### src/rtl/rot_regfile_sequencer.sv
// Sequencer for the nibble-serial rotating register file: frame counter,
// two-port round-robin arbitration, write serialisation and read assembly.
module rot_regfile_sequencer #(
  parameter int ADDR_BITS = 4
) (
  input  logic                 clk,
  input  logic                 rst_n,
  output logic [2:0]           counter,
  output logic [ADDR_BITS-1:0] w_addr,
  output logic                 set_data,
  output logic [3:0]           data_in,
  output logic [ADDR_BITS-1:0] r1_addr,
  input  logic [3:0]           rf_rdata,
  input  logic                 a_valid,
  output logic                 a_ready,
  input  logic                 a_we,
  input  logic [ADDR_BITS-1:0] a_addr,
  input  logic [31:0]          a_wdata,
  output logic                 a_rvalid,
  input  logic                 a_rready,
  output logic [31:0]          a_rdata,
  input  logic                 b_valid,
  output logic                 b_ready,
  input  logic                 b_we,
  input  logic [ADDR_BITS-1:0] b_addr,
  input  logic [31:0]          b_wdata,
  output logic                 b_rvalid,
  input  logic                 b_rready,
  output logic [31:0]          b_rdata
);

  typedef enum logic [1:0] {IDLE, WRITE, READ} state_t;

  state_t               state, state_next;
  logic                 boundary;
  logic                 a_elig, b_elig;
  logic                 grant_a, grant_b, accept;
  logic                 rr_ptr;   // 0 = A has priority on a tie
  logic                 port_q;   // owner of the current op: 0 = A, 1 = B
  logic                 sel_we;
  logic [ADDR_BITS-1:0] sel_addr;
  logic [31:0]          sel_wdata;
  logic [31:0]          wdata_q;
  logic [27:0]          shadow;
  logic [2:0]           nib_next;

  assign boundary = (counter == 3'd7);
  assign a_elig   = a_valid & (a_we | ~a_rvalid);
  assign b_elig   = b_valid & (b_we | ~b_rvalid);
  assign nib_next = counter + 3'd1;

  always_comb begin
    grant_a = 1'b0;
    grant_b = 1'b0;
    if (boundary) begin
      if (a_elig && b_elig) begin
        grant_a = ~rr_ptr;
        grant_b = rr_ptr;
      end else begin
        grant_a = a_elig;
        grant_b = b_elig;
      end
    end
    accept    = grant_a | grant_b;
    sel_we    = grant_b ? b_we    : a_we;
    sel_addr  = grant_b ? b_addr  : a_addr;
    sel_wdata = grant_b ? b_wdata : a_wdata;
    state_next = state;
    if (boundary) begin
      if (accept) state_next = sel_we ? WRITE : READ;
      else        state_next = IDLE;
    end
  end

  assign a_ready  = grant_a;
  assign b_ready  = grant_b;
  assign set_data = (state == WRITE);

  always_ff @(posedge clk or negedge rst_n) begin
    if (!rst_n) begin
      state   <= IDLE;
      counter <= '0;
    end else begin
      state   <= state_next;
      counter <= counter + 3'd1;
    end
  end

  always_ff @(posedge clk or negedge rst_n) begin
    if (!rst_n) begin
      rr_ptr  <= 1'b0;
      port_q  <= 1'b0;
      wdata_q <= '0;
      w_addr  <= '0;
      data_in <= '0;
      r1_addr <= '0;
    end else begin
      if (boundary && a_elig && b_elig) rr_ptr <= ~rr_ptr;
      if (accept) begin
        port_q <= grant_b;
        if (sel_we) begin
          wdata_q <= sel_wdata;
          w_addr  <= sel_addr;
          data_in <= sel_wdata[3:0];
        end else begin
          r1_addr <= sel_addr;
        end
      end else if (state == WRITE && !boundary) begin
        // data_in is registered, so the next nibble is staged one edge early
        data_in <= wdata_q[{nib_next, 2'b00} +: 4];
      end
    end
  end

  always_ff @(posedge clk or negedge rst_n) begin
    if (!rst_n) begin
      shadow   <= '0;
      a_rvalid <= 1'b0;
      b_rvalid <= 1'b0;
      a_rdata  <= '0;
      b_rdata  <= '0;
    end else begin
      if (state == READ && !boundary)
        shadow[{counter, 2'b00} +: 4] <= rf_rdata;

      if (state == READ && boundary && !port_q) begin
        a_rdata  <= {rf_rdata, shadow};
        a_rvalid <= 1'b1;
      end else if (a_rvalid && a_rready) begin
        a_rvalid <= 1'b0;
      end

      if (state == READ && boundary && port_q) begin
        b_rdata  <= {rf_rdata, shadow};
        b_rvalid <= 1'b1;
      end else if (b_rvalid && b_rready) begin
        b_rvalid <= 1'b0;
      end
    end
  end

endmodule

### config.mk
export PLATFORM = asap7
export DESIGN_NAME = rot_regfile_sequencer
export DESIGN_NICKNAME = d
export VERILOG_FILES = /design/src/rtl/rot_regfile_sequencer.sv
export SDC_FILE = /design/constraint.sdc
export NUM_CORES = 1
export LEC_CHECK = 0
export ABC_AREA = 1
export BUFFER_PORTS_ARGS = -buffer_cell BUFx2_ASAP7_75t_R
export CAP_MARGIN = 10
export CORE_MARGIN = 1
export CORE_UTILIZATION = 40
export CORNER = TC
export CTS_CLUSTER_SIZE = 20
export DETAILED_ROUTE_END_ITERATION = 10
export GPL_ROUTABILITY_DRIVEN = 0
export GPL_TIMING_DRIVEN = 0
export SKIP_LAST_GASP = 1
export SLEW_MARGIN = 5
export SYNTH_ARGS = -nofsm -noshare
export SYNTH_HDL_FRONTEND = slang
export SYNTH_SLANG_ARGS = --single-unit
### constraint.sdc
# times in ps, capacitances in fF
create_clock -name clk -period 280 [get_ports clk]
set_clock_uncertainty 5 [all_clocks]
set_input_delay 56 -clock clk [delete_from_list [all_inputs] [get_ports clk]]
set_output_delay 56 -clock clk [all_outputs]
set_load 5 [all_outputs]
==> impl_metrics.env, run 1 <==
export IMPL_cp_required_ps=219
export IMPL_power_switching_uw=626
export IMPL_synthTopCellsByArea="DFFASRHQNx1 48%, NOR2x1 12%, AO21x1 7.7%"
export IMPL_slew_violations=0
export IMPL_io_buffer_count=163
export IMPL_seqPwrFrac=0.405
export IMPL_drc=0
export IMPL_timing_critical_path_mode_cell="BUFx12f"
export IMPL_areaGrowthSynthToFinish_pct=37.2
export IMPL_drt_initial_drc_count=134
export IMPL_ant_nets=0
export IMPL_ys_types=27
export IMPL_cp_top_family="buffers and inverters"
export IMPL_synth_seq_cells=145
export IMPL_synth_common_cells="156 x NOR2x1, 152 x INVx1, 145 x DFFASRHQNx1"
export IMPL_slowest_stage="DFFASRHQNx1"
export IMPL_cts_htree_levels=4
export IMPL_n_antenna_cell=0
export IMPL_rsz0062_at_grt="true"
export IMPL_clock_sinks=145
export IMPL_relSlewSlack=0.637
export IMPL_whs_path_depth=2
export IMPL_via_count=8038
export IMPL_vdd_drop_max_uv=3630
export IMPL_nFillCells=1571
export IMPL_min_period_ps=346
export IMPL_dp_hpwl_mm=1.79
export IMPL_intPower_mw=1.08
export IMPL_syn_inst=816
export IMPL_netlist_area_sq_um=114
export IMPL_worstSetupPathType="reg -> out"
export IMPL_synth_warnings=1
export IMPL_crit_arrival_ps=285
export IMPL_netlist_top_cell_by_area="DFFASRHQNx1"
export IMPL_grt_max_degree=46
export IMPL_rows=62
export IMPL_netSwitchingFraction=0.367
export IMPL_hp_class="in -> reg"
export IMPL_grt_pass1_wl_mm=3.89
export IMPL_critPathMaxStageDelay_ps=69
export IMPL_hold_viol=0
export IMPL_initial_core_util=0.404
export IMPL_cp_end_kind="output port"
export IMPL_setup_viol=67
export IMPL_m2Wirelength_um=956
export IMPL_final_nets=1296
export IMPL_synth_ff_type="DFFASRHQNx1"
export IMPL_clk_pin_slew_worst_paths_ps=20
export IMPL_postLayoutCoreUtil=0.555
export IMPL_failed_checks="negative setup slack"
export IMPL_detail_route_wl_per_cell_um=1.85
export IMPL_worst_setup_path_start_kind="flop"
export IMPL_m4WireLength_um=203
export IMPL_p_leak_nw=137
export IMPL_crit_fanout=3
export IMPL_reg2reg_depth=13
export IMPL_synth_most_common_cell="NOR2x1"
export IMPL_post_route_period_util=1.24
export IMPL_cp_num_cells=7
export IMPL_cts_tree="done"
export IMPL_cts_root_buf="BUFx4"
export IMPL_core_sq_um=281
export IMPL_power_share_combinational=0.264
export IMPL_cts_buffer_depth=2
export IMPL_m3_length_mm=1.26
export IMPL_ios=168
export IMPL_fmax_mhz=2890
export IMPL_fp_dieH_um=18.9
export IMPL_drt_first_pass_iters=4
export IMPL_insertion_delay_ps=85
export IMPL_ff_latch_area_sq_um=55.0
export IMPL_worst_slew_pin_slew_ps=116
export IMPL_yosysTopAreaCellShare=0.484
export IMPL_maxCapViolations=0
export IMPL_setup_ws_ps=-66.3
export IMPL_avgSynthCellArea_sq_um=0.139
export IMPL_die_area_sq_um=356
export IMPL_die_w_um=18.9
export IMPL_multi_input_area_sq_um=48.9
export IMPL_grt_pass1_vias=7565
export IMPL_critical_path_cell_chain="INVx2 -> AOI21x1 -> NAND2x2 -> NOR2x2 -> BUFx6f -> BUFx12f -> BUFx12f"
export IMPL_async_reset_ff_frac=1.00
export IMPL_wirelength_mm=2.49
export IMPL_cts_buffers=17
export IMPL_cp_buffers_inverters=4
export IMPL_pwr_density_cell_nw_per_um2=10900
export IMPL_drive_above_1_share=0.295
export IMPL_grt_use_total=0.0853
export IMPL_clkPwrFrac=0.331
export IMPL_ys_seq_area_frac=0.484
export IMPL_power_mw=1.71
export IMPL_viasPerCell=5.96
export IMPL_gr_total_overflow=0
export IMPL_status="finished, violations left"
## logic make-up (layout without fill, tap and decap cells)
group,after synthesis,after routing,synth area share
buffers and inverters,205,467,0.104
DFF,145,145,0.484
xor gates and xnor gates,3,3,0.00423
other,1,145,0.000385
and+or+nand+nor,261,263,0.227
AOI/OAI and AO/OA,201,201,0.181
## final cells by class
cell class	instances	share of cell area
Buffer	41	0.0397
Clock buffer	17	0.0216
Sequential cell	145	0.352
Tie cell	145	0.0407
Clock inverter	14	0.0164
Multi-Input combinational cell	467	0.313
Timing Repair Buffer	237	0.146
Inverter	158	0.0473
Tap cell	124	0.0232
## layout by cell type, fill, tap and decap left out, types with 35 or more instances in the layout
cell type    Yosys  layout
BUFx3            4      35
INVx1          152     149
AO21x1         100     100
DFFASRHQNx1    145     145
OAI21x1         54      54
TIEHIx1          1     145
NOR2x1         156     143
NAND2x1         55      48
BUFx2           31     179
AOI21x1         46      46
## power by group through the flow
| stage | Sequential (mW) | Clock [mW] | Combinational, mW |
|---|---|---|---|
| 6_report | 0.691 | 0.564 | 0.450 |
| 5_1_grt | 0.698 | 0.590 | 0.474 |
| 4_1_cts | 0.692 | 0.570 | 0.443 |
| 3_5_place_dp | 0.703 | 0 | 0.435 |
| 3_3_place_gp | 0.705 | 0 | 0.426 |
| 2_1_floorplan | 0.691 | 0 | 0.322 |
## flip-flops by register name, indices dropped and copies added (netlist names)
| name | flops |
|---|---|
| counter | 3 |
| shadow | 28 |
| data_in | 4 |
| state | 2 |
| a_rdata | 32 |
| rr_ptr | 1 |
| port_q | 1 |
| b_rdata | 32 |
| b_rvalid | 1 |
| wdata_q | 32 |
| w_addr | 4 |
| a_rvalid | 1 |
| r1_addr | 4 |
## timing repair
action                     in CTS  in global routing
setup endpoints to repair     137                141
setup buffers                  33                 24
hold buffers                    8                  5
gates cloned                   10                  1
hold endpoints to repair       37                  7
resized for setup             138                 50
pin swaps                      17                 15
## routing by layer
metal,GRT usage,share of wire,vias up
M7,0,0,-
M6,0,0,0
M5,0.0205,0.029,0
M4,0.0333,0.081,85
M3,0.177,0.51,395
M2,0.186,0.38,4415
M1,-,-,3143
## per-stage QoR
stage / area [sq um] / hold WS, ps / instances / setup TNS, ps / worst slack, ps
2_1_floorplan: 120 / 29.8 / 960 / -682 / -17.1
3_3_place_gp: 135 / 44.1 / 1247 / -9553 / -75.1
3_5_place_dp: 137 / 44.4 / 1250 / -4047 / -75.0
4_1_cts: 153 / 0.870 / 1328 / -2869 / -69.2
5_1_grt: 156 / 0.154 / 1348 / -3812 / -78.6
6_report: 156 / 3.20 / 1348 / -2915 / -66.3
## final timing paths
kind | slack [ps] | end | startpoint
min in group asynchronous | 16 | b_rdata[22] | rst_n
max | -66 | b_ready | b_rvalid
min reg2reg | 46 | counter[0] | counter[0]
min | 3 | shadow[23] | rf_rdata[3]
max in group asynchronous | 150 | counter[2] | rst_n
max reg2reg | -65 | wdata_q[5] | counter[0]
(Power assumes the default switching activity.)
==> inputs of run 2 (changes only) <==
ABC_AREA = 0   (was 1)
CORE_ASPECT_RATIO = 0.6   (was not set)
==> run 2 against run 1 <==
Compared with the run above:
- critical path depth shrank 1
- largest power group unchanged
- clock-buffer cell count increased by 5
- largest cell class unchanged
- critical endpoint unchanged
- global-route usage increased by 1.1 points
- the run still ends with negative setup slack unresolved
- hold slack improved by 1.2 ps
- sequential share of layout area increased by 2.6 points
==> impl_metrics.env, run 2 <==
export IMPL_p_leak_nw=130
export IMPL_worst_slew_pin_slew_ps=205
export IMPL_layout_common_cells="185 x BUFx2, 145 x DFFASRHQNx1, 145 x TIEHIx1"
export IMPL_setup_viol=100
export IMPL_viasPerCell=6.75
export IMPL_ios=168
export IMPL_rsz0062_at_grt="true"
export IMPL_min_period_ps=358
export IMPL_synth_common_cells="145 x DFFASRHQNx1, 133 x NAND2x1, 113 x OA21x2"
export IMPL_synth_warnings=1
export IMPL_drt_initial_drc_count=152
export IMPL_fmax_mhz=2790
export IMPL_gr_total_overflow=0
export IMPL_m3_length_mm=1.05
export IMPL_dp_hpwl_mm=1.86
export IMPL_postLayoutCoreUtil=0.561
export IMPL_ant_nets=0
export IMPL_status="finished, violations left"
export IMPL_worst_setup_path_start_kind="flop"
export IMPL_drc=0
export IMPL_synthTopCellsByArea="DFFASRHQNx1 53%, NAND2x1 11%, OA21x2 11%"
export IMPL_maxCapViolations=0
export IMPL_synth_xor_area_share=0.00460
export IMPL_synthSimpleGateAreaFrac=0.187
export IMPL_clock_sinks=145
export IMPL_core_sq_um=259
export IMPL_m4WireLength_um=301
export IMPL_rows=46
export IMPL_drive_above_1_share=0.459
export IMPL_hp_class="in -> reg"
export IMPL_synth_seq_cells=145
export IMPL_mostFrequentLayoutCell="BUFx2"
export IMPL_via_count=8335
export IMPL_syn_inst=725
export IMPL_n_antenna_cell=0
export IMPL_io_buffer_count=163
export IMPL_post_route_period_util=1.28
export IMPL_grt_max_degree=54
export IMPL_slew_violations=0
export IMPL_hold_viol=0
export IMPL_grt_pass1_wl_mm=3.92
export IMPL_ys_seq_area_frac=0.526
export IMPL_die_area_sq_um=332
export IMPL_crit_arrival_ps=297
export IMPL_drt_first_pass_iters=4
export IMPL_fp_dieH_um=14.5
export IMPL_cts_root_buf="BUFx4"
export IMPL_clk_pin_slew_worst_paths_ps=16
export IMPL_cts_tree="done"
export IMPL_netlist_area_sq_um=105
export IMPL_die_w_um=22.9
export IMPL_final_nets=1214
export IMPL_synth_most_common_cell="DFFASRHQNx1"
export IMPL_cp_end_kind="output port"
export IMPL_avgSynthCellArea_sq_um=0.144
export IMPL_grt_pass1_vias=7084
export IMPL_synth_compound_area_share=0.202
export IMPL_detail_route_wl_per_cell_um=2.22
export IMPL_m2Wirelength_mm=1.29
export IMPL_worstSetupPathType="reg -> out"
export IMPL_async_reset_ff_frac=1.00
export IMPL_tns_ps=-2689
export IMPL_netlist_top_cell_by_area="DFFASRHQNx1"
export IMPL_pwr_density_cell_nw_per_um2=14500
export IMPL_synth_comb_area_leader="compound AO/OA/AOI/OAI gates"
export IMPL_wirelength_mm=2.74
export IMPL_grt_use_total=0.0966
export IMPL_cts_buffer_depth=2
export IMPL_failed_checks="negative setup slack"
export IMPL_top_regs="a_rdata: 32 flops, b_rdata: 32 flops, wdata_q: 32 flops"
export IMPL_cts_buffers=17
export IMPL_ys_types=26
export IMPL_cp_required_ps=219
export IMPL_relSlewSlack=0.360
export IMPL_initial_core_util=0.404
export IMPL_cts_htree_levels=4
export IMPL_yosysTopAreaCellShare=0.526
export IMPL_crit_fanout=2
export IMPL_areaGrowthSynthToFinish_pct=38.8
export IMPL_vdd_drop_max_uv=7720
export IMPL_setup_ws_ps=-78.0
export IMPL_synth_fa_ha_area_frac=0
export IMPL_detailedPlace_worstSlack_ps=-79.7
export IMPL_insertion_delay_ps=87
export IMPL_synth_ff_type="DFFASRHQNx1"
export IMPL_power_mw=2.10
run 2: changes by cell type after synthesis, sizes merged, moves of 4 or more:
| cell | before | now |
|---|---|---|
| OAI21 | 54 | 6 |
| OA211 | 1 | 18 |
| NOR2 | 158 | 13 |
| OR3 | 4 | 15 |
| AND5 | 0 | 4 |
| INV | 158 | 104 |
| NOR3 | 25 | 1 |
| NAND3 | 6 | 0 |
| NAND2 | 58 | 133 |
| OA21 | 0 | 113 |
| AOI21 | 46 | 0 |
| AO21 | 100 | 62 |
| OA31 | 0 | 4 |
| AND2 | 1 | 45 |
run 2: final cells by class:
| type | instances | area [sq um] |
|---|---|---|
| Buffer | 42 | 5.96 |
| Clock buffer | 22 | 4.23 |
| Clock inverter | 10 | 0.889 |
| Fill cell | 1454 | 114 |
| Inverter | 104 | 4.75 |
| Multi-Input combinational cell | 432 | 43.1 |
| Sequential cell | 145 | 55.0 |
| Tap cell | 92 | 2.68 |
| Tie cell | 145 | 6.34 |
| Timing Repair Buffer | 243 | 22.1 |
run 2: logic make-up after synthesis:
group                  after synthesis
other                                1
XOR/XNOR                             3
flip-flops                         145
AO/OA/AOI/OAI                      206
buffers and inverters              149
AND/OR/NAND/NOR                    221
run 2: per-stage QoR:
step / cells / instance area, sq um / hold slack (ps)
global route: 1235 / 145 / 0.191
CTS: 1198 / 139 / 2.16
global placement: 1124 / 126 / 44.1
detailed placement: 1126 / 126 / 44.4
finish: 1235 / 145 / 4.43
floorplan: 869 / 111 / 29.8
run 2: layer usage:
metal | global-route usage | up-vias | share of wire
M7 | 0 | - | 0
M5 | 0.0320 | 0 | 0.036
M2 | 0.272 | 4659 | 0.47
M4 | 0.0342 | 123 | 0.11
M6 | 0 | 0 | 0
M1 | - | 2980 | -
M3 | 0.144 | 573 | 0.38
run 2: final timing paths:
kind                                   from    endpoint  slack [ps]  cells past startpoint
worst max register to register   counter[0]  data_in[1]         -51                     10
worst min-delay path            rf_rdata[1]   shadow[1]           4                      2
worst max-delay path             counter[0]     b_ready         -78                      6
min in group asynchronous             rst_n  b_rdata[1]          15                      4
worst min register to register   counter[0]  counter[0]          46                      0
max in group asynchronous             rst_n  r1_addr[1]         160                      4
run 2: worst max-delay path: stages (launching register included):
cell and delay [ps]:
DFFASRHQNx1 65, BUFx6f 24, OR3x1 32, OR3x2 42, INVx5 10, BUFx6f 17, BUFx6f 18
run 2: repair_timing:
action,in CTS,in global routing
cloned,6,9
setup endpoints to repair,119,139
setup buffers,26,23
endpoints found under the hold margin,44,9
hold buffers,8,9
gates resized for setup,101,64
pin swaps,6,10
run 2: power by group:
| part | internal [mW] | total (mW) | switching, mW |
|---|---|---|---|
| sequential | 0.745 | 0.853 | 0.108 |
| combinational | 0.309 | 0.662 | 0.353 |
| clock | 0.327 | 0.585 | 0.258 |
==> inputs of run 3 (changes only) <==
CAP_MARGIN = not set   (was 10)
REMOVE_ABC_BUFFERS = 1   (was not set)
==> run 3 against run 2 <==
Compared with the run above:
- the flow still finishes with violations (negative setup slack)
- core utilization grew 0.25 points
- first-iteration DRC count grew 28%
- final cell count shrank 1.3%
- register-to-register slack lost 44 ps
- setup slack lost 17 ps
- routed wire length shrank 6.0%
- clock-buffer cell count grew 4
- fmax shrank 4.6%
- critical path depth grew 5
- sequential power grew 0.8%
- global-route usage shrank 0.34 points
==> impl_metrics.env, run 3 (synthesized netlist as in run 2, its figures left out) <==
export IMPL_status="finished, violations left"
export IMPL_failed_checks="negative setup slack"
export IMPL_cts_tree="done"
export IMPL_setup_ws_ps=-95.1
export IMPL_gr_total_overflow=0
export IMPL_initial_core_util=0.404
export IMPL_core_sq_um=259
export IMPL_p_leak_nw=131
export IMPL_die_w_um=22.9
export IMPL_rows=46
export IMPL_worst_setup_path_start_kind="flop"
export IMPL_drc=0
export IMPL_vdd_drop_max_uv=5270
export IMPL_cts_htree_levels=4
export IMPL_fmax_mhz=2670
export IMPL_detailedPlace_worstSlack_ps=-402
export IMPL_placed_area_sq_um=126
export IMPL_nFillCells=1431
export IMPL_cts_buffers=17
export IMPL_ant_nets=0
export IMPL_ios=168
export IMPL_min_period_ps=375
export IMPL_mostFrequentLayoutCell="BUFx2"
export IMPL_post_route_period_util=1.34
export IMPL_grt_pass1_vias=7039
export IMPL_viasPerCell=6.58
export IMPL_n_antenna_cell=0
export IMPL_layout_common_cells="170 x BUFx2, 145 x DFFASRHQNx1, 145 x TIEHIx1"
export IMPL_pwr_density_cell_nw_per_um2=14700
export IMPL_power_mw=2.14
export IMPL_hold_viol=0
export IMPL_top_regs="a_rdata: 32 flops, b_rdata: 32 flops, wdata_q: 32 flops"
export IMPL_via_count=8022
export IMPL_cp_end_kind="flop"
export IMPL_drive_above_1_share=0.473
export IMPL_die_area_sq_um=332
export IMPL_worstSetupPathType="reg -> reg"
export IMPL_dp_hpwl_mm=1.64
export IMPL_maxCapViolations=0
export IMPL_wirelength_mm=2.57
export IMPL_clock_sinks=145
export IMPL_cts_root_buf="BUFx4"
export IMPL_fp_dieH_um=14.5
export IMPL_drt_first_pass_iters=4
export IMPL_drt_initial_drc_count=195
export IMPL_multi_input_area_sq_um=44.3
export IMPL_areaGrowthSynthToFinish_pct=39.4
export IMPL_final_nets=1198
export IMPL_io_buffer_count=167
export IMPL_worst_slew_pin_slew_ps=172
export IMPL_rsz0062_at_grt="true"
export IMPL_crit_arrival_ps=436
export IMPL_grt_max_degree=57
export IMPL_relSlewSlack=0.464
export IMPL_grt_use_total=0.0932
export IMPL_clk_pin_slew_worst_paths_ps=16
export IMPL_setup_viol=131
export IMPL_tns_ps=-5695
export IMPL_slew_violations=0
export IMPL_cp_required_ps=340
export IMPL_crit_fanout=8
export IMPL_grt_pass1_wl_mm=3.82
export IMPL_cts_buffer_depth=2
export IMPL_hp_class="in -> reg"
export IMPL_insertion_delay_ps=85
export IMPL_detail_route_wl_per_cell_um=2.11
export IMPL_ff_latch_area_sq_um=55.0
export IMPL_stdcell_area_sq_um=146
-- run 3: cell types whose count changed in the layout (fill, tap and decap cells not counted), moves of 4 or more --
cell,before,now
BUFx6f,37,27
INVx5,5,1
BUFx2,185,170
NAND2x1,125,103
BUFx10,19,25
BUFx4f,6,2
NAND2x2,8,30
-- run 3: critical path, cell delays in order (launching register included) --
cell	delay [ps]
DFFASRHQNx1	66
BUFx10	30
OR3x2	33
OR3x4	55
INVx8	14
BUFx6f	20
AOI22x1	14
BUFx3	29
BUFx12f	22
BUFx12f	23
NAND2x2	11
OA21x2	23
-- run 3: layout make-up --
type | instances | share of cell area
tie cells | 145 | 0.0435
flip-flops and latches | 145 | 0.377
well taps | 92 | 0.0184
clock inverters | 6 | 0.00330
repair inverters | 3 | 0.00240
multi-input cells | 433 | 0.304
clock buffers | 26 | 0.0333
inverters | 104 | 0.0338
repair buffers | 265 | 0.184
-- run 3: worst paths after layout --
kind | start | end | slack, ps | cells after the start
worst max-delay path | counter[0] | wdata_q[12] | -95 | 11
worst min-delay path | rf_rdata[0] | shadow[4] | 7 | 2
worst max register to register | counter[0] | wdata_q[12] | -95 | 11
worst min register to register | r1_addr[1] | r1_addr[1] | 65 | 2
max in group asynchronous | rst_n | wdata_q[18] | 152 | 5
min in group asynchronous | rst_n | shadow[19] | 14 | 4
-- run 3: per-layer routing --
layer	wire [um]	share of wire	up-vias	global-route usage
M1	-	-	2948	-
M2	1160	0.45	4469	0.244
M3	1070	0.41	475	0.154
M4	245	0.095	128	0.0378
M5	102	0.040	2	0.0265
M6	0	0	0	0
M7	0	0	-	0
-- run 3: what timing repair did --
item / in CTS / in global routing
setup buffers: 43 / 30
hold buffers: 7 / 1
endpoints found under the setup margin: 149 / 126
hold endpoints to repair: 40 / 1
pin swaps: 10 / 13
cloned: 8 / 1
resized for setup: 82 / 62
-- run 3: where the power goes --
part	switching, mW	internal, mW
clock	0.245	0.360
combinational	0.352	0.319
sequential	0.114	0.745
total	0.712	1.42
-- run 3: per-stage QoR --
stage	hold slack, ps	std cells	util
after floorplan	29.8	824	-
after global placement	64.6	1083	0.471
after detailed placement	64.3	1100	0.485
after CTS	2.32	1190	0.542
after global routing	0.830	1219	0.563
final	6.93	1219	0.563
